$ cat src/rtl/noc_pe_interface_pkg.sv
// Shared NoC definitions: flit field offsets, flit packing and RX error flag layout.
// The flit is {dest_y, dest_x, payload}, with the payload in the LSBs.
package noc_pe_interface_pkg;

  // Widest flit the pack helper handles; callers size-cast into and out of it.
  localparam int unsigned FLIT_MAX_W = 1024;

  typedef struct packed {
    logic overflow;
    logic misroute;
  } rx_err_t;

  function automatic int unsigned flit_x_lsb(input int unsigned dw);
    return dw;
  endfunction

  function automatic int unsigned flit_y_lsb(input int unsigned dw, input int unsigned xs);
    return dw + xs;
  endfunction

  function automatic logic [FLIT_MAX_W-1:0] flit_pack(
    input logic [FLIT_MAX_W-1:0] payload,
    input logic [FLIT_MAX_W-1:0] dest_x,
    input logic [FLIT_MAX_W-1:0] dest_y,
    input int unsigned           dw,
    input int unsigned           xs
  );
    return (dest_y << flit_y_lsb(dw, xs)) | (dest_x << flit_x_lsb(dw)) | payload;
  endfunction

endpackage

$ cat src/rtl/noc_pe_interface_if.sv
// PE-side and router-side handshakes of the NoC PE interface.
// The slave modport is the interface block itself; master is its environment.
interface noc_pe_interface_if #(
  parameter int unsigned data_width  = 256,
  parameter int unsigned x_size      = 2,
  parameter int unsigned y_size      = 2,
  parameter int unsigned total_width = x_size + y_size + data_width
);
  logic                   s_valid;
  logic                   s_ready;
  logic [data_width-1:0]  s_data;
  logic [x_size-1:0]      s_dest_x;
  logic [y_size-1:0]      s_dest_y;
  logic                   o_valid_noc;
  logic                   i_ready_noc;
  logic [total_width-1:0] o_data_noc;
  logic                   i_valid_noc;
  logic [total_width-1:0] i_data_noc;
  logic                   m_valid;
  logic                   m_ready;
  logic [data_width-1:0]  m_data;

  modport slave (
    input  s_valid, s_data, s_dest_x, s_dest_y, i_ready_noc, i_valid_noc, i_data_noc, m_ready,
    output s_ready, o_valid_noc, o_data_noc, m_valid, m_data
  );

  modport master (
    output s_valid, s_data, s_dest_x, s_dest_y, i_ready_noc, i_valid_noc, i_data_noc, m_ready,
    input  s_ready, o_valid_noc, o_data_noc, m_valid, m_data
  );
endinterface

$ cat src/rtl/noc_pe_interface_sync_fifo.sv
// Single-clock FIFO with wrap-bit pointers; the caller only pushes when there is room
// (or when a same-cycle pop frees it) and only pops when not empty.
module noc_sync_fifo #(
  parameter int unsigned width = 8,
  parameter int unsigned DEPTH = 4
) (
  input  logic             clk,
  input  logic             rstn,
  input  logic             push,
  input  logic             pop,
  input  logic [width-1:0] din,
  output logic [width-1:0] dout,
  output logic             full,
  output logic             empty
);
  localparam int unsigned AW = $clog2(DEPTH);

  logic [AW:0]      wr_ptr_r;
  logic [AW:0]      rd_ptr_r;
  logic [width-1:0] mem_r [DEPTH];

  // Pointer update; reset empties the FIFO without touching storage.
  always_ff @(posedge clk or negedge rstn) begin
    if (!rstn) begin
      wr_ptr_r <= {(AW+1){1'b0}};
      rd_ptr_r <= {(AW+1){1'b0}};
    end else begin
      if (push) wr_ptr_r <= wr_ptr_r + {{AW{1'b0}}, 1'b1};
      if (pop)  rd_ptr_r <= rd_ptr_r + {{AW{1'b0}}, 1'b1};
    end
  end

  // Storage write.
  always_ff @(posedge clk) begin
    if (push) mem_r[wr_ptr_r[AW-1:0]] <= din;
  end

  assign dout  = mem_r[rd_ptr_r[AW-1:0]];
  assign empty = (wr_ptr_r == rd_ptr_r);
  assign full  = (wr_ptr_r[AW] != rd_ptr_r[AW]) && (wr_ptr_r[AW-1:0] == rd_ptr_r[AW-1:0]);

endmodule

$ cat src/rtl/noc_pe_interface.sv
// PE <-> router adapter: packs PE beats into flits through a TX FIFO and buffers
// received payloads in an RX FIFO, counting overflow drops and flagging misroutes.
module noc_pe_interface
  import noc_pe_interface_pkg::*;
#(
  parameter int unsigned X           = 4,
  parameter int unsigned Y           = 4,
  parameter int unsigned x_coord     = 0,
  parameter int unsigned y_coord     = 0,
  parameter int unsigned data_width  = 256,
  parameter int unsigned x_size      = 2,
  parameter int unsigned y_size      = 2,
  parameter int unsigned total_width = x_size + y_size + data_width,
  parameter int unsigned DEPTH       = 4
) (
  input  logic                clk,
  input  logic                rstn,
  noc_pe_interface_if.slave   bus,
  output logic [15:0]         drop_cnt,
  output logic                overflow,
  output logic                misroute
);
  localparam int unsigned X_LSB = flit_x_lsb(data_width);
  localparam int unsigned Y_LSB = flit_y_lsb(data_width, x_size);

  logic                   tx_full_s;
  logic                   tx_empty_s;
  logic                   tx_push_s;
  logic                   tx_pop_s;
  logic [total_width-1:0] tx_din_s;

  // No bypass: a full TX FIFO refuses the beat even if the router drains it this cycle.
  assign tx_push_s = bus.s_valid && !tx_full_s;
  assign tx_pop_s  = !tx_empty_s && bus.i_ready_noc;
  assign tx_din_s  = total_width'(flit_pack(FLIT_MAX_W'(bus.s_data), FLIT_MAX_W'(bus.s_dest_x),
                                            FLIT_MAX_W'(bus.s_dest_y), data_width, x_size));

  noc_sync_fifo #(.width(total_width), .DEPTH(DEPTH)) u_tx_fifo (
    .clk   (clk),
    .rstn  (rstn),
    .push  (tx_push_s),
    .pop   (tx_pop_s),
    .din   (tx_din_s),
    .dout  (bus.o_data_noc),
    .full  (tx_full_s),
    .empty (tx_empty_s)
  );

  assign bus.s_ready     = !tx_full_s;
  assign bus.o_valid_noc = !tx_empty_s;

  logic                  rx_full_s;
  logic                  rx_empty_s;
  logic                  rx_push_s;
  logic                  rx_pop_s;
  logic                  rx_drop_s;
  logic                  misroute_hit_s;
  logic [x_size-1:0]     rx_dx_s;
  logic [y_size-1:0]     rx_dy_s;
  logic [15:0]           drop_cnt_r;
  rx_err_t               err_r;

  assign rx_dx_s   = bus.i_data_noc[X_LSB +: x_size];
  assign rx_dy_s   = bus.i_data_noc[Y_LSB +: y_size];
  // The router cannot be stalled, so a full RX FIFO only takes the flit if a pop frees a slot.
  assign rx_pop_s  = !rx_empty_s && bus.m_ready;
  assign rx_push_s = bus.i_valid_noc && (!rx_full_s || rx_pop_s);
  assign rx_drop_s = bus.i_valid_noc && rx_full_s && !rx_pop_s;
  // Destinations outside the mesh can never match this node and are flagged as well.
  assign misroute_hit_s = (32'(rx_dx_s) != x_coord) || (32'(rx_dy_s) != y_coord) ||
                          (32'(rx_dx_s) >= X)       || (32'(rx_dy_s) >= Y);

  noc_sync_fifo #(.width(data_width), .DEPTH(DEPTH)) u_rx_fifo (
    .clk   (clk),
    .rstn  (rstn),
    .push  (rx_push_s),
    .pop   (rx_pop_s),
    .din   (bus.i_data_noc[data_width-1:0]),
    .dout  (bus.m_data),
    .full  (rx_full_s),
    .empty (rx_empty_s)
  );

  assign bus.m_valid = !rx_empty_s;

  // Saturating drop counter and sticky error flags.
  always_ff @(posedge clk or negedge rstn) begin
    if (!rstn) begin
      drop_cnt_r <= 16'd0;
      err_r      <= '{overflow: 1'b0, misroute: 1'b0};
    end else begin
      if (rx_drop_s && (drop_cnt_r != 16'hFFFF)) drop_cnt_r <= drop_cnt_r + 16'd1;
      if (rx_drop_s) err_r.overflow <= 1'b1;
      if (bus.i_valid_noc && misroute_hit_s) err_r.misroute <= 1'b1;
    end
  end

  assign drop_cnt = drop_cnt_r;
  assign overflow = err_r.overflow;
  assign misroute = err_r.misroute;

endmodule

$ cat src/flat_wrapper.sv
// flat-port wrapper written by rule: the top's interface ports become plain ports
module noc_pe_interface_flat import noc_pe_interface_pkg::*;
#(
  parameter int unsigned X           = 4,
  parameter int unsigned Y           = 4,
  parameter int unsigned x_coord     = 0,
  parameter int unsigned y_coord     = 0,
  parameter int unsigned data_width  = 256,
  parameter int unsigned x_size      = 2,
  parameter int unsigned y_size      = 2,
  parameter int unsigned total_width = x_size + y_size + data_width,
  parameter int unsigned DEPTH       = 4
)
  (clk, rstn, drop_cnt, overflow, misroute, bus_s_valid, bus_s_data, bus_s_dest_x, bus_s_dest_y, bus_i_ready_noc, bus_i_valid_noc, bus_i_data_noc, bus_m_ready, bus_s_ready, bus_o_valid_noc, bus_o_data_noc, bus_m_valid, bus_m_data);
  noc_pe_interface_if #(.data_width(data_width), .x_size(x_size), .y_size(y_size), .total_width(total_width)) bus_i ();
  input  logic clk;
  input  logic rstn;
  output logic [15:0] drop_cnt;
  output logic overflow;
  output logic misroute;
  input wire logic [$bits(bus_i.s_valid)-1:0] bus_s_valid;
  input wire logic [$bits(bus_i.s_data)-1:0] bus_s_data;
  input wire logic [$bits(bus_i.s_dest_x)-1:0] bus_s_dest_x;
  input wire logic [$bits(bus_i.s_dest_y)-1:0] bus_s_dest_y;
  input wire logic [$bits(bus_i.i_ready_noc)-1:0] bus_i_ready_noc;
  input wire logic [$bits(bus_i.i_valid_noc)-1:0] bus_i_valid_noc;
  input wire logic [$bits(bus_i.i_data_noc)-1:0] bus_i_data_noc;
  input wire logic [$bits(bus_i.m_ready)-1:0] bus_m_ready;
  output wire logic [$bits(bus_i.s_ready)-1:0] bus_s_ready;
  output wire logic [$bits(bus_i.o_valid_noc)-1:0] bus_o_valid_noc;
  output wire logic [$bits(bus_i.o_data_noc)-1:0] bus_o_data_noc;
  output wire logic [$bits(bus_i.m_valid)-1:0] bus_m_valid;
  output wire logic [$bits(bus_i.m_data)-1:0] bus_m_data;
  assign bus_i.s_valid = bus_s_valid;
  assign bus_i.s_data = bus_s_data;
  assign bus_i.s_dest_x = bus_s_dest_x;
  assign bus_i.s_dest_y = bus_s_dest_y;
  assign bus_i.i_ready_noc = bus_i_ready_noc;
  assign bus_i.i_valid_noc = bus_i_valid_noc;
  assign bus_i.i_data_noc = bus_i_data_noc;
  assign bus_i.m_ready = bus_m_ready;
  assign bus_s_ready = bus_i.s_ready;
  assign bus_o_valid_noc = bus_i.o_valid_noc;
  assign bus_o_data_noc = bus_i.o_data_noc;
  assign bus_m_valid = bus_i.m_valid;
  assign bus_m_data = bus_i.m_data;
  noc_pe_interface #(.X(X), .Y(Y), .x_coord(x_coord), .y_coord(y_coord), .data_width(data_width), .x_size(x_size), .y_size(y_size), .total_width(total_width), .DEPTH(DEPTH)) u_core (.clk(clk), .rstn(rstn), .bus(bus_i), .drop_cnt(drop_cnt), .overflow(overflow), .misroute(misroute));
endmodule
$ cat config.mk
export PLATFORM = asap7
export DESIGN_NAME = noc_pe_interface_flat
export DESIGN_NICKNAME = d
export VERILOG_FILES = /design/src/rtl/noc_pe_interface_pkg.sv /design/src/rtl/noc_pe_interface_if.sv /design/src/rtl/noc_pe_interface_sync_fifo.sv /design/src/rtl/noc_pe_interface.sv /design/src/flat_wrapper.sv
export SDC_FILE = /design/constraint.sdc
export NUM_CORES = 1
export LEC_CHECK = 0
export ABC_CLOCK_PERIOD_IN_PS = 610
export BUFFER_PORTS_ARGS = -buffer_cell BUFx2_ASAP7_75t_R
export CAP_MARGIN = 10
export CELL_PAD_IN_SITES_DETAIL_PLACEMENT = 0
export CELL_PAD_IN_SITES_GLOBAL_PLACEMENT = 1
export CORE_UTILIZATION = 42
export CORNER = WC
export DETAILED_ROUTE_END_ITERATION = 8
export PLACE_DENSITY_LB_ADDON = 0.3
export SYNTH_ARGS = -nofsm -noshare
export SYNTH_HDL_FRONTEND = slang
export SYNTH_SLANG_ARGS = --single-unit
$ cat constraint.sdc
# times in ps, capacitances in fF
create_clock -name clk -period 610 [get_ports clk]
set_input_delay 122 -clock clk [delete_from_list [all_inputs] [get_ports clk]]
set_output_delay 122 -clock clk [all_outputs]
set_load 2 [all_outputs]
* Word level (Yosys, flattened, before mapping) *
Memories as Yosys holds them, arrays and structs flattened.
Index checks and enable logic that the tools add are counted.

cells by class
  add/sub/neg operators = 5
  eq/ne operators = 7
  mux-type cells = 4
  bitwise logic cells = 2
  reductions and logical operators = 19

operators by type and width
  kind                     count
  $or A260 B256 Y260       1
  $or A260 B258 Y260       1
  $add A16 B1 Y16 const B  1
  $ne A16 B16 Y1 const B   1
  $add A3 B1 Y3 const B    4
  $logic_and A1 B1 Y1      10
  $eq A3 B3 Y1             2
  $logic_not A1 Y1         5
  $eq A2 B2 Y1             2
  $mux W1                  4
  $reduce_bool A2 Y1       2
  $logic_or A1 B1 Y1       2
  $ne A1 B1 Y1             2

storage, ports and cells
  register bits = 30
  bits in writable memories = 2064
  input bits = 526
  output and inout bits = 537
  memories kept = 2

memory list
  name                    words  width  read ports  clocked after Yosys merged registers in  write ports  line                              text
  u_core.u_tx_fifo.mem_r  4      260    1           0                                        1            noc_pe_interface_sync_fifo.sv:20  logic [width-1:0] mem_r [DEPTH];
  u_core.u_rx_fifo.mem_r  4      256    1           0                                        1            noc_pe_interface_sync_fifo.sv:20

* Depth between registers and ports, before layout *
Gate-level depths: netlist (run 1).

  word-level depth = 7
  depth in mapped cells = 9
  mapped depth without buffers = 4

* Modules after synthesis *
A second synthesis (run 1) with hierarchy kept.

unflattened totals
  cells, all modules = 11571
  area total of the unflattened synthesis = 1431.348 um2

modules (own cells, without submodules)
  module                            instances  cells each  area an instance (um2)  seq. area each (um2)
  noc_sync_fifo (u_core.u_tx_fifo)  1          5780        717.044                 305.538
  noc_sync_fifo (u_core.u_rx_fifo)  1          5692        699.986                 300.873
  noc_pe_interface                  1          99          14.318                  6.823

* Worst setup path after synthesis (run 1) *
No wires, ideal clock.

  path kind = register -> output
  start point = register u_core.u_rx_fifo.rd_ptr_r[0]
  end point = output port bus_m_data[216]
  arrival = 375.0 ps
  required time = 488.0 ps
  setup slack = 113.0 ps
  cell stages (with the launch flop) = 8
  buffers on the path = 4
  cells stage by stage = DFFASRHQNx1 -> BUFx3 -> BUFx2 -> BUFx2 -> BUFx2 -> NOR2x1 -> AO21x1 -> AO21x1

on the way
  longest elaborated chain between the ends = 1

ends and longest elaborated chain
  element                   line                              text
  start: declaration        noc_pe_interface_sync_fifo.sv:19  logic [AW:0] rd_ptr_r;
  start signal: assignment  noc_pe_interface_sync_fifo.sv:26  rd_ptr_r <= {(AW+1){1'b0}};
  start signal: assignment  noc_pe_interface_sync_fifo.sv:29  if (pop) rd_ptr_r <= rd_ptr_r + {{AW{1'b0}}, 1'b1};
  $mem_v2 Z4 W256           -
  end: declaration          flat_wrapper.sv:33                output wire logic [$bits(bus_i.m_data)-1:0] bus_m_data;

Every way passes these cells.

* Final worst setup path (run 1) *
  start point = register u_core.u_rx_fifo.rd_ptr_r[0]
  end point = output port bus_m_data[13]

The elaborated chain is that of the path after synthesis.

==> impl_metrics.sql, run 1 <==
INSERT INTO impl_metrics (metric_group, metric, value, unit) VALUES
('global_routing', 'first_global_vias', '102000', ''),
('floorplan', 'core_area', '0.00341', 'mm2'),
('worst_setup_path', 'crit_path_end_kind', 'output pin', ''),
('routing', 'wire_per_inst', '3.22', 'um'),
('timing', 'finalCriticalPeriod', '733', 'ps'),
('worst_setup_path', 'regToRegStartpoint', 'u_core.u_rx_fifo.rd_ptr_r[0]$_DFFE_PN0P_', ''),
('timing', 'relSlewSlack', '-0.119', ''),
('outcome', 'failed_checks', 'max-slew violations, negative setup slack', ''),
('global_routing', 'wire_length_of_the_first_global_routing_pass', '62.6', 'mm'),
('outcome', 'status', 'complete, but fails checks', ''),
('routing', 'detailed_route_vias_per_instance', '8.51', ''),
('floorplan', 'die_width', '60.5', 'um'),
('timing', 'rsz0062_at_grt', 'true', ''),
('timing', 'final_min_period_over_clock_period', '1.20', ''),
('routing', 'num_vias', '116000', ''),
('timing', 'layout_setup_ws', '-123', 'ps'),
('floorplan', 'initial_core_util', '0.422', ''),
('yosys', 'sequential_to_total_area_share_from_yosys_stat', '0.427', ''),
('clock_tree', 'insertion_delay_to_the_later_sink_of_the_worst_skew_pair', '178', 'ps'),
('yosys', 'yosysWarnings', '1', ''),
('finish', 'most-common-layout-cells', 'AO21x1, DFFHQNx1, BUFx2', ''),
('routing', 'detail_route.first_pass.iterations', '4', ''),
('timing', 'timing_worst_slew_pin_value', '358', 'ps'),
('timing', 'hold_slack', '22.9', 'ps'),
('clock_tree', 'cts_buffer_depth', '4', ''),
('timing', 'finalMaxSlewViolations', '49', ''),
('yosys', 'yosys_register_bits', '2094', ''),
('place', 'pre_cts_slack', '26.5', 'ps'),
('worst_setup_path', 'worstSetupStartpoint', 'u_core.u_rx_fifo.rd_ptr_r[0]$_DFFE_PN0P_', ''),
('worst_setup_path', 'ff2ff_setup_slack', '-113', 'ps'),
('clock_tree', 'cts-root-buf', 'BUFx16f', ''),
('worst_setup_path', 'critical_path_buf_inv_count', '4', ''),
('worst_setup_path', 'cpMaxStageDelayCell', 'DFFASRHQNx1', ''),
('finish', 'n_fill_cell', '16900', ''),
('global_routing', 'global_route.overflow_total', '0', ''),
('finish', 'antennaDiodeCount', '0', ''),
('clock_tree', 'clock_buffer_count_from_cts', '124', ''),
('timing', 'timing.final.setup_violations', '1673', ''),
('worst_setup_path', 'critical_path.max_stage_delay', '108', 'ps'),
('clock_tree', 'clkSinkCount', '2094', ''),
('worst_setup_path', 'worst_path_maximum_fanout', '31', ''),
('yosys', 'synth_largest_area_cell', 'DFFHQNx1', ''),
('yosys', 'post-synth-top-area-fraction', '0.419', ''),
('worst_setup_path', 'worst_setup_start_kind', 'flop', ''),
('worst_setup_path', 'worstPathCellList', 'BUFx10 -> BUFx16f -> BUFx6f -> OA211x2 -> AO21x1 -> BUFx2', ''),
('worst_setup_path', 'worst_setup_path_endpoint', 'bus_m_data[13]', ''),
('timing', 'final_tns_setup', '-77848', 'ps'),
('timing', 'timing.clock.skew', '17.2', 'ps'),
('flow_run', 'max_cap_violations', '0', ''),
('place', 'place_area', '0.00149', 'mm2'),
('place', 'place.detailed.hpwl', '27.4', 'mm'),
('yosys', 'netlist-cell-type-count', '31', ''),
('global_routing', 'maximum_number_of_pins_on_one_net_before_global_route_repair', '113', ''),
('worst_setup_path', 'worst_r2r_path_depth', '9', ''),
('floorplan', 'number_of_top_level_pins', '1063', ''),
('worst_setup_path', 'path_depth', '6', ''),
('yosys', 'dominantRegCellSynth', 'DFFHQNx1', ''),
('finish', 'syn2layout_area_growth', '16.5', '%'),
('finish', 'design.final.nets', '13500', ''),
('yosys', 'post_synth_instance_area', '0.00144', 'mm2'),
('routing', 'first_iter_violations', '2538', ''),
('finish', 'mostFrequentLayoutCell', 'AO21x1', ''),
('finish', 'final_area', '0.00167', 'mm2'),
('worst_setup_path', 'cell_family_with_the_largest_share_of_critical_path_delay', 'buffers and inverters', ''),
('worst_hold_path', 'hold_path.startpoint', 'bus_s_data[175]', ''),
('worst_setup_path', 'kind_of_critical_path', 'flop to output pin', ''),
('yosys', 'synthCells', '11400', ''),
('finish', 'drive_above_1_share', '0.280', ''),
('worst_setup_path', 'rr_endpoint', 'u_core.u_rx_fifo.mem_r[0][123]$_DFFE_PP_', ''),
('yosys', 'postSynth.asyncResetShare', '0.0143', ''),
('place', 'globalplace.congestion', '0.585', '');
through the flow:
stage / utilization / cells
after floorplan: - / 11400
after global placement: 0.437 / 12400
after detailed placement: 0.437 / 12400
after CTS: 0.485 / 13600
after global routing: 0.491 / 13700
final: 0.491 / 13700
synth_stat cells, types with 2 or more instances:
library cell     n
OA211x2        522
OR3x1            8
OA31x2           2
AO21x1        2314
OR5x1            5
OAI22x1        520
BUFx2          936
AND2x2         265
NAND3x2          4
AND3x1         266
DFFHQNx1      2064
OR2x2            2
AND4x1        1025
BUFx4f          95
INVx1         1312
BUFx6f           9
NAND2x1       1040
BUFx3          107
XNOR2x2         25
XOR2x2           7
AOI21x1        527
DFFASRHQNx1     30
NOR2x1         265
OR4x1            9
sequential cells by signal, summed over array words and instances, names as in the netlist:
name and count:
u_core.drop_cnt 16, u_core.misroute 1, u_core.overflow 1, u_core.u_rx_fifo.mem_r 1024, u_core.u_rx_fifo.rd_ptr_r 3, u_core.u_rx_fifo.wr_ptr_r 3, u_core.u_tx_fifo.mem_r 1040, u_core.u_tx_fifo.rd_ptr_r 3
u_core.u_tx_fifo.wr_ptr_r 3
worst register-to-register path, stage by stage (launching register included):
cell and delay (ps):
DFFASRHQNx1 108, BUFx2 44, BUFx3 29, BUFx2 30, XOR2x2 56, OR4x2 71
BUFx6f 60, BUFx6f 85, AND4x1 187, AO21x1 28
power by group:
part           leakage, nW  internal [mW]  total, mW  switching, mW
clock                 1520           1.93       3.13           1.20
sequential            6250           6.17       7.07          0.895
combinational        11700           5.22       11.2           5.93
total                19400           13.3       21.4           8.02
repair_timing:
| action | 4_1_cts | 5_1_grt |
|---|---|---|
| endpoints found under the hold margin | 2087 | 0 |
| gates resized for setup | 459 | 352 |
| setup buffers | 32 | 29 |
| gates cloned | 52 | 52 |
| pin swaps | 14 | 23 |
| hold buffers | 911 | 0 |
| setup endpoints to repair | 517 | 1471 |
worst min path at each step:
stage	endpoint	cells after the start
finish	u_core.u_tx_fifo.mem_r[0][175]$_DFFE_PP_	3
global route	u_core.u_tx_fifo.mem_r[2][121]$_DFFE_PP_	4
CTS	u_core.u_tx_fifo.mem_r[2][171]$_DFFE_PP_	4
detailed placement	u_core.u_tx_fifo.mem_r[1][232]$_DFFE_PP_	1
global placement	u_core.u_tx_fifo.mem_r[1][89]$_DFFE_PP_	1
floorplan	u_core.u_tx_fifo.mem_r[1][0]$_DFFE_PP_	1
final cells by class:
class / count / area, um2 / area share
well taps: 650 / 19.0 / 0.0113
flip-flops and latches: 2094 / 613 / 0.366
tie cells: 30 / 1.31 / 0.000784
repair buffers: 2554 / 234 / 0.140
inverters: 1312 / 57.9 / 0.0346
clock buffers: 195 / 66.4 / 0.0397
clock inverters: 28 / 4.23 / 0.00253
multi-input cells: 6812 / 677 / 0.405
layer usage:
layer,GRT usage,vias to the layer above,routed length (um)
M1,-,42100,-
M7,0,-,0
M3,0.273,8436,21000
M6,0.000632,2,21
M4,0.0351,1110,5080
M2,0.314,64700,16000
M5,0.0376,24,1950
kinds of logic after synthesis:
| family | synth area share |
|---|---|
| flops | 0.427 |
| simple gates | 0.187 |
| buf+inv | 0.103 |
| compound gates | 0.280 |
| xor+xnor | 0.00357 |
| other cells | 0.0000304 |
Note: power is estimated with default switching activity, not from simulation.
==> run 2, diff against run 1 <==
--- a/config.mk
+++ b/config.mk
@@ -14,6 +14,8 @@
 export CORNER = WC
 export DETAILED_ROUTE_END_ITERATION = 8
 export PLACE_DENSITY_LB_ADDON = 0.3
+export RECOVER_POWER = 50
+export SLEW_MARGIN = 5
 export SYNTH_ARGS = -nofsm -noshare
 export SYNTH_HDL_FRONTEND = slang
 export SYNTH_SLANG_ARGS = --single-unit
==> impl_metrics.sql, run 2 (synthesis gave the netlist of run 1 again) <==
INSERT INTO impl_metrics (metric_group, metric, value, unit) VALUES
('timing', 'hold_violations', '0', ''),
('routing', 'detailed_route_vias_per_instance', '8.51', ''),
('finish', 'antennaDiodeCount', '0', ''),
('finish', 'final_area', '0.00167', 'mm2'),
('finish', 'most-common-layout-cells', 'AO21x1, DFFHQNx1, BUFx2', ''),
('worst_setup_path', 'regToRegStartpoint', 'u_core.u_tx_fifo.rd_ptr_r[1]$_DFFE_PN0P_', ''),
('finish', 'largest_reg_flops', '1040', ''),
('pwr', 'combinationalPowerShare', '0.522', ''),
('pwr', 'worst_ir_drop_vdd', '0.00548', 'V'),
('finish', 'finish.cell_count_without_fillers', '13700', ''),
('worst_setup_path', 'worst_setup_start_kind', 'flop', ''),
('place', 'globalplace.congestion', '0.585', ''),
('worst_hold_path', 'hold_path.startpoint', 'bus_s_data[82]', ''),
('timing', 'timing.clock.skew', '16.8', 'ps'),
('place', 'place.detailed.hpwl', '27.4', 'mm'),
('pwr', 'pwr-share-seq', '0.331', ''),
('timing', 'rsz0062_at_grt', 'true', ''),
('routing', 'detail_route.drc_violations', '0', ''),
('clock_tree', 'tritoncts', 'done', ''),
('worst_setup_path', 'required', '488', 'ps'),
('clock_tree', 'htree_levels', '3', ''),
('global_routing', 'maximum_number_of_pins_on_one_net_before_global_route_repair', '113', ''),
('pwr', 'power.clock.fraction', '0.146', ''),
('finish', 'n_fill_cell', '16900', ''),
('routing', 'ant_nets', '0', ''),
('clock_tree', 'cts.reportedPaths.clkPinSlew', '25', 'ps'),
('finish', 'drive_above_1_share', '0.280', ''),
('clock_tree', 'clkSinkCount', '2094', ''),
('worst_setup_path', 'data_arrival_time_of_the_critical_path', '611', 'ps'),
('worst_setup_path', 'kind_of_critical_path', 'flop to output pin', ''),
('timing', 'fmax', '1.36', 'GHz'),
('floorplan', 'initial_core_util', '0.422', ''),
('timing', 'finalMaxSlewViolations', '35', ''),
('floorplan', 'number_of_top_level_pins', '1063', ''),
('worst_hold_path', 'timing.hold.worst_path_depth', '4', ''),
('global_routing', 'grt_util_all_layers', '0.135', ''),
('floorplan', 'die_y', '60.5', 'um'),
('routing', 'route.final.wire_length', '44.0', 'mm'),
('finish', 'final_core_utilization', '0.491', ''),
('place', 'port-buffer-count', '1062', ''),
('timing', 'timing_worst_slew_pin_value', '333', 'ps'),
('routing', 'routed_m2_length', '16.0', 'mm'),
('finish', 'mostFrequentLayoutCell', 'AO21x1', ''),
('worst_hold_path', 'min-delay-path-class', 'primary input to flop', ''),
('place', 'place_area', '0.00149', 'mm2'),
('routing', 'detail_route.first_pass.iterations', '4', ''),
('place', 'dp_cells', '12400', ''),
('timing', 'final_tns_setup', '-130333', 'ps'),
('pwr', 'power.static_leakage', '19400', 'nW'),
('global_routing', 'global_route.overflow_total', '0', ''),
('timing', 'relSlewSlack', '-0.0410', ''),
('worst_setup_path', 'crit_path_end_kind', 'output pin', ''),
('worst_hold_path', 'hold_ep', 'u_core.u_tx_fifo.mem_r[2][82]$_DFFE_PP_', ''),
('floorplan', 'fp-row-count', '216', ''),
('clock_tree', 'cts-root-buf', 'BUFx16f', ''),
('flow_run', 'max_cap_violations', '0', ''),
('pwr', 'internal_power', '13.3', 'mW'),
('pwr', 'switching_share_of_power', '0.376', ''),
('global_routing', 'wire_length_of_the_first_global_routing_pass', '62.6', 'mm'),
('clock_tree', 'cts_buffer_depth', '4', ''),
('global_routing', 'first_global_vias', '102000', ''),
('place', 'pre_cts_slack', '26.5', 'ps'),
('routing', 'wire_per_inst', '3.22', 'um'),
('routing', 'm4RoutedLength', '5.07', 'mm'),
('floorplan', 'core_area', '0.00341', 'mm2'),
('worst_setup_path', 'rr_endpoint', 'u_core.u_tx_fifo.mem_r[2][237]$_DFFE_PP_', ''),
('timing', 'final_min_period_over_clock_period', '1.20', ''),
('finish', 'syn2layout_area_growth', '16.5', '%'),
('floorplan', 'die_area', '0.00366', 'mm2'),
('pwr', 'powerDensity', '12800', 'mW/mm2'),
('worst_setup_path', 'ff2ff_setup_slack', '-118', 'ps'),
('routing', 'first_iter_violations', '2436', ''),
('timing', 'finalCriticalPeriod', '733', 'ps'),
('floorplan', 'die_width', '60.5', 'um'),
('routing', 'num_vias', '116000', ''),
('timing', 'layout_setup_ws', '-123', 'ps'),
('worst_setup_path', 'worst_r2r_path_depth', '8', ''),
('pwr', 'reported_net_switching_power', '8.02', 'mW'),
('finish', 'design.final.nets', '13500', ''),
('clock_tree', 'clock_buffer_count_from_cts', '124', ''),
('clock_tree', 'insertion_delay_to_the_later_sink_of_the_worst_skew_pair', '177', 'ps'),
('timing', 'hold_slack', '23.5', 'ps'),
('outcome', 'status', 'complete, but fails checks', ''),
('timing', 'timing.final.setup_violations', '2422', ''),
('routing', 'routed-wl-m3', '21.0', 'mm'),
('worst_setup_path', 'worst_path_maximum_fanout', '31', ''),
('pwr', 'report.power.total', '21.4', 'mW'),
('outcome', 'failed_checks', 'max-slew violations, negative setup slack', '');
run 2: cell count changes in the layout (fill, tap and decap cells not counted), moves of 2 or more:
| cell | change |
|---|---|
| BUFx5 | -3 |
| AND3x1 | +2 |
| AND3x2 | -2 |
| BUFx6f | -8 |
| BUFx2 | +9 |
| BUFx4 | +2 |
run 2: worst max-delay path by stage:
stage,start,to,depth (start not counted),slack (ps)
floorplan,u_core.u_rx_fifo.rd_ptr_r[0]$_DFFE_PN0P_,bus_m_data[216],7,113
global placement,u_core.u_rx_fifo.rd_ptr_r[0]$_DFFE_PN0P_,bus_m_data[1],7,26
detailed placement,u_core.u_rx_fifo.rd_ptr_r[0]$_DFFE_PN0P_,bus_m_data[13],7,26
CTS,u_core.u_rx_fifo.rd_ptr_r[0]$_DFFE_PN0P_,bus_m_data[183],7,-129
global route,u_core.u_rx_fifo.rd_ptr_r[0]$_DFFE_PN0P_,bus_m_data[247],7,-143
finish,u_core.u_rx_fifo.rd_ptr_r[0]$_DFFE_PN0P_,bus_m_data[13],6,-123
run 2: layout make-up:
type / instances / area [um2] / share of cell area
inverters: 1312 / 57.9 / 0.0346
clock buffers: 195 / 66.4 / 0.0397
multi-input cells: 6812 / 677 / 0.405
repair buffers: 2554 / 234 / 0.140
tie cells: 30 / 1.31 / 0.000784
clock inverters: 28 / 4.23 / 0.00253
well taps: 650 / 19.0 / 0.0113
flip-flops and latches: 2094 / 613 / 0.367
run 2: critical path: stages, from the launching register on:
cell and delay [ps]:
DFFASRHQNx1 108, BUFx10 56, BUFx16f 40, BUFx6f 60
OA211x2 51, AO21x1 45, BUFx2 41
run 2: repair_timing:
action / CTS / global route
hold buffers: 911 / 0
pin swaps: 14 / 23
cloned: 52 / 52
gates resized for setup: 459 / 352
hold endpoints to repair: 2087 / 0
endpoints found under the setup margin: 517 / 1471
setup buffers: 32 / 29
run 2: power by group through the flow:
stage                     Combinational (mW)  Clock (mW)  Sequential (mW)
final                                   11.2        3.13             7.07
after global routing                    11.6        3.23             7.15
after CTS                               10.7        3.14             7.07
after global placement                  10.0           0             7.16
after detailed placement                10.1           0             7.19
after floorplan                         7.96           0             7.09
run 2: routing by layer:
layer  vias to the layer above  global-route usage
M2                       64700               0.314
M5                          26              0.0376
M4                        1082              0.0351
M3                        8457               0.273
M6                           2            0.000632
M7                           -                   0
M1                       42100                   -
==> run 3, diff against run 2 <==
--- a/config.mk
+++ b/config.mk
@@ -10,7 +10,8 @@
 export CAP_MARGIN = 10
 export CELL_PAD_IN_SITES_DETAIL_PLACEMENT = 0
 export CELL_PAD_IN_SITES_GLOBAL_PLACEMENT = 1
-export CORE_UTILIZATION = 42
+export CORE_MARGIN = 0.75
+export CORE_UTILIZATION = 47
 export CORNER = WC
 export DETAILED_ROUTE_END_ITERATION = 8
 export PLACE_DENSITY_LB_ADDON = 0.3
@@ -18,4 +19,6 @@
 export SLEW_MARGIN = 5
 export SYNTH_ARGS = -nofsm -noshare
 export SYNTH_HDL_FRONTEND = slang
+export SYNTH_HIERARCHICAL = 1
+export SYNTH_MINIMUM_KEEP_SIZE = 0
 export SYNTH_SLANG_ARGS = --single-unit
==> impl_metrics.sql, run 3 <==
INSERT INTO impl_metrics (metric_group, metric, value, unit) VALUES
('timing', 'layout_setup_ws', '-123', 'ps'),
('yosys', 'dominantRegCellSynth', 'DFFHQNx1', ''),
('worst_setup_path', 'worst_setup_start_kind', 'flop', ''),
('timing', 'relSlewSlack', '-0.0373', ''),
('routing', 'detail_route.drc_violations', '0', ''),
('worst_setup_path', 'data_arrival_time_of_the_critical_path', '611', 'ps'),
('finish', 'syn2layout_area_growth', '14.8', '%'),
('floorplan', 'die_y', '56.7', 'um'),
('finish', 'most-common-layout-cells', 'BUFx2, DFFHQNx1, INVx1', ''),
('pwr', 'power.clock.fraction', '0.144', ''),
('timing', 'final_min_period_over_clock_period', '1.20', ''),
('routing', 'num_vias', '113000', ''),
('routing', 'first_iter_violations', '2486', ''),
('yosys', 'synth_largest_area_cell', 'DFFHQNx1', ''),
('clock_tree', 'htree_levels', '3', ''),
('routing', 'wire_per_inst', '2.94', 'um'),
('pwr', 'worst_ir_drop_vdd', '0.00523', 'V'),
('yosys', 'synthCells', '11600', ''),
('worst_hold_path', 'hold_path.startpoint', 'bus_i_data_noc[72]', ''),
('pwr', 'internal_power', '13.8', 'mW'),
('global_routing', 'grt_util_all_layers', '0.144', ''),
('place', 'port-buffer-count', '1062', ''),
('yosys', 'postSynth.asyncResetShare', '0.0143', ''),
('worst_setup_path', 'crit_path_end_kind', 'output pin', ''),
('worst_setup_path', 'kind_of_critical_path', 'flop to output pin', ''),
('yosys', 'post_synth_instance_area', '0.00143', 'mm2'),
('timing', 'rsz0062_at_grt', 'true', ''),
('yosys', 'synth.top_cells.by_count', 'DFFHQNx1, INVx1, OA21x2, AO21x1, NAND2x1', ''),
('finish', 'drive_above_1_share', '0.369', ''),
('clock_tree', 'tritoncts', 'done', ''),
('finish', 'largest_reg_flops', '1040', ''),
('floorplan', 'fp-row-count', '204', ''),
('floorplan', 'initial_core_util', '0.471', ''),
('global_routing', 'maximum_number_of_pins_on_one_net_before_global_route_repair', '119', ''),
('clock_tree', 'clkSinkCount', '2094', ''),
('yosys', 'yosys_register_bits', '2094', ''),
('timing', 'fmax', '1.36', 'GHz'),
('yosys', 'yosysWarnings', '35', ''),
('routing', 'detail_route.first_pass.iterations', '5', ''),
('flow_run', 'max_cap_violations', '0', ''),
('pwr', 'powerDensity', '13000', 'mW/mm2'),
('timing', 'timing_worst_slew_pin_value', '332', 'ps'),
('timing', 'timing.clock.skew', '16.0', 'ps'),
('routing', 'route.final.wire_length', '40.7', 'mm'),
('finish', 'finish.cell_count_without_fillers', '13900', ''),
('clock_tree', 'clock_buffer_count_from_cts', '123', ''),
('place', 'dp_cells', '12500', ''),
('yosys', 'synthMostInstantiatedCell', 'DFFHQNx1', ''),
('pwr', 'pwr-share-seq', '0.330', ''),
('outcome', 'failed_checks', 'max-slew violations, negative setup slack', ''),
('worst_setup_path', 'worstSetupStartpoint', 'u_core/u_tx_fifo/rd_ptr_r[1]$_DFFE_PN0P_', ''),
('timing', 'final_tns_setup', '-104489', 'ps'),
('place', 'place.detailed.hpwl', '24.8', 'mm'),
('yosys', 'post-synth-top-area-fraction', '0.420', ''),
('yosys', 'synth.top_cells.by_area', 'DFFHQNx1, OA21x2, AO21x1', ''),
('place', 'globalplace.congestion', '0.578', ''),
('pwr', 'combinationalPowerShare', '0.527', ''),
('worst_setup_path', 'worst_path_maximum_fanout', '20', ''),
('worst_hold_path', 'min-delay-path-class', 'primary input to flop', ''),
('worst_setup_path', 'regToRegStartpoint', 'u_core/u_rx_fifo/rd_ptr_r[1]$_DFFE_PN0P_', ''),
('place', 'pre_cts_slack', '-23.3', 'ps'),
('timing', 'timing.final.setup_violations', '2151', ''),
('finish', 'antennaDiodeCount', '0', ''),
('floorplan', 'number_of_top_level_pins', '1063', ''),
('routing', 'ant_nets', '0', ''),
('yosys', 'synth_area_per_cell', '0.124', 'um2'),
('timing', 'hold_violations', '0', ''),
('timing', 'finalCriticalPeriod', '733', 'ps'),
('floorplan', 'core_area', '0.00304', 'mm2'),
('yosys', 'netlist-cell-type-count', '34', ''),
('finish', 'design.final.nets', '13700', ''),
('pwr', 'switching_share_of_power', '0.357', ''),
('finish', 'final_area', '0.00164', 'mm2'),
('place', 'place_area', '0.00147', 'mm2'),
('global_routing', 'global_route.overflow_total', '0', ''),
('pwr', 'reported_net_switching_power', '7.66', 'mW'),
('clock_tree', 'cts-root-buf', 'BUFx16f', ''),
('timing', 'finalMaxSlewViolations', '26', ''),
('clock_tree', 'cts.reportedPaths.clkPinSlew', '23', 'ps'),
('worst_setup_path', 'required', '488', 'ps'),
('global_routing', 'wire_length_of_the_first_global_routing_pass', '59.2', 'mm'),
('yosys', 'sequential_to_total_area_share_from_yosys_stat', '0.428', ''),
('global_routing', 'first_global_vias', '103000', ''),
('routing', 'detailed_route_vias_per_instance', '8.13', ''),
('clock_tree', 'insertion_delay_to_the_later_sink_of_the_worst_skew_pair', '173', 'ps'),
('finish', 'mostFrequentLayoutCell', 'BUFx2', ''),
('floorplan', 'die_width', '56.7', 'um'),
('clock_tree', 'cts_buffer_depth', '4', ''),
('outcome', 'status', 'complete, but fails checks', ''),
('floorplan', 'die_area', '0.00321', 'mm2'),
('pwr', 'power.static_leakage', '19100', 'nW');
==> run 3: cell count changes in the layout (fill, tap and decap cells not counted), sizes merged, moves of 269 or more <==
cell / before / now
AOI21: 527 / 8
OR3: 8 / 521
OAI22: 520 / 0
INV: 1333 / 1602
OR4: 9 / 527
OA21: 1 / 1552
AND4: 1025 / 517
AO21: 2314 / 1552
==> run 3: layout make-up <==
type,instances,area [um2]
clock inverters,26,3.25
tie cells,30,1.31
clock buffers,200,66.1
flip-flops and latches,2094,613
repair buffers,2523,220
inverters,1581,69.8
well taps,614,17.9
fillers,15600,1390
multi-input cells,6805,652
==> run 3: path summary, 6_finish.rpt <==
kind                                                                 end  slack, ps  depth (start not counted)
worst max-delay path                                 bus_o_data_noc[131]       -123                          7
worst min-delay path             u_core/u_rx_fifo/mem_r[0][72]$_DFFE_PP_         25                          3
worst max register to register  u_core/u_rx_fifo/mem_r[1][230]$_DFFE_PP_        -89                         11
worst min register to register               u_core/overflow$_DFFE_PN0P_         88                          1
max in group asynchronous                    u_core/misroute$_DFFE_PN0P_        493                          3
min in group asynchronous       u_core/u_rx_fifo/wr_ptr_r[1]$_DFFE_PN0P_         37                          3
==> run 3: stage by stage <==
step | total power, mW | hold WS (ps) | util
after floorplan | 15.8 | 78.2 | -
after global placement | 17.6 | 83.9 | 0.484
after detailed placement | 17.7 | 85.7 | 0.484
after CTS | 21.2 | 0.130 | 0.538
after global routing | 22.1 | 8.52 | 0.541
final | 21.4 | 24.8 | 0.541
==> run 3: power by group through the flow <==
stage               combinational [mW]  sequential [mW]  clock [mW]
detailed placement                10.5             7.18           0
CTS                               11.1             7.06        3.09
global route                      11.7             7.14        3.19
floorplan                         8.69             7.09           0
finish                            11.3             7.07        3.08
global placement                  10.5             7.16           0
==> run 3: repair_timing <==
item                                   4_1_cts  5_1_grt
cloned                                      48       22
endpoints found under the hold margin     1471        0
hold buffers                              1014        0
setup endpoints to repair                  707     2243
pin swaps                                    1        7
setup buffers                               20        8
gates resized for setup                    369      137
==> run 3: cells by family after synthesis <==
family          after synthesis  synth area share
xor+xnor                     22           0.00249
buf+inv                    2669             0.117
other cells                   3         0.0000917
compound gates             3630             0.249
flops                      2094             0.428
simple gates               3153             0.204
==> run 3: metal layers <==
layer | share of wire | wire (um) | vias up | GRT usage
M5 | 0.036 | 1480 | 6 | 0.0319
M3 | 0.47 | 19100 | 8360 | 0.285
M2 | 0.37 | 15300 | 61300 | 0.341
M7 | 0.00081 | 33 | - | 0.00101
M4 | 0.12 | 4860 | 1050 | 0.0440
M1 | - | - | 42100 | -
M6 | 0 | 0 | 4 | 0.0000193
==> run 3: critical path: stages, from the launching register on <==
cell,delay (ps)
DFFASRHQNx1,93
BUFx6f,45
BUFx16f,38
BUFx16f,60
NAND2x1,14
OA211x2,54
AO21x1,50
BUFx3,39
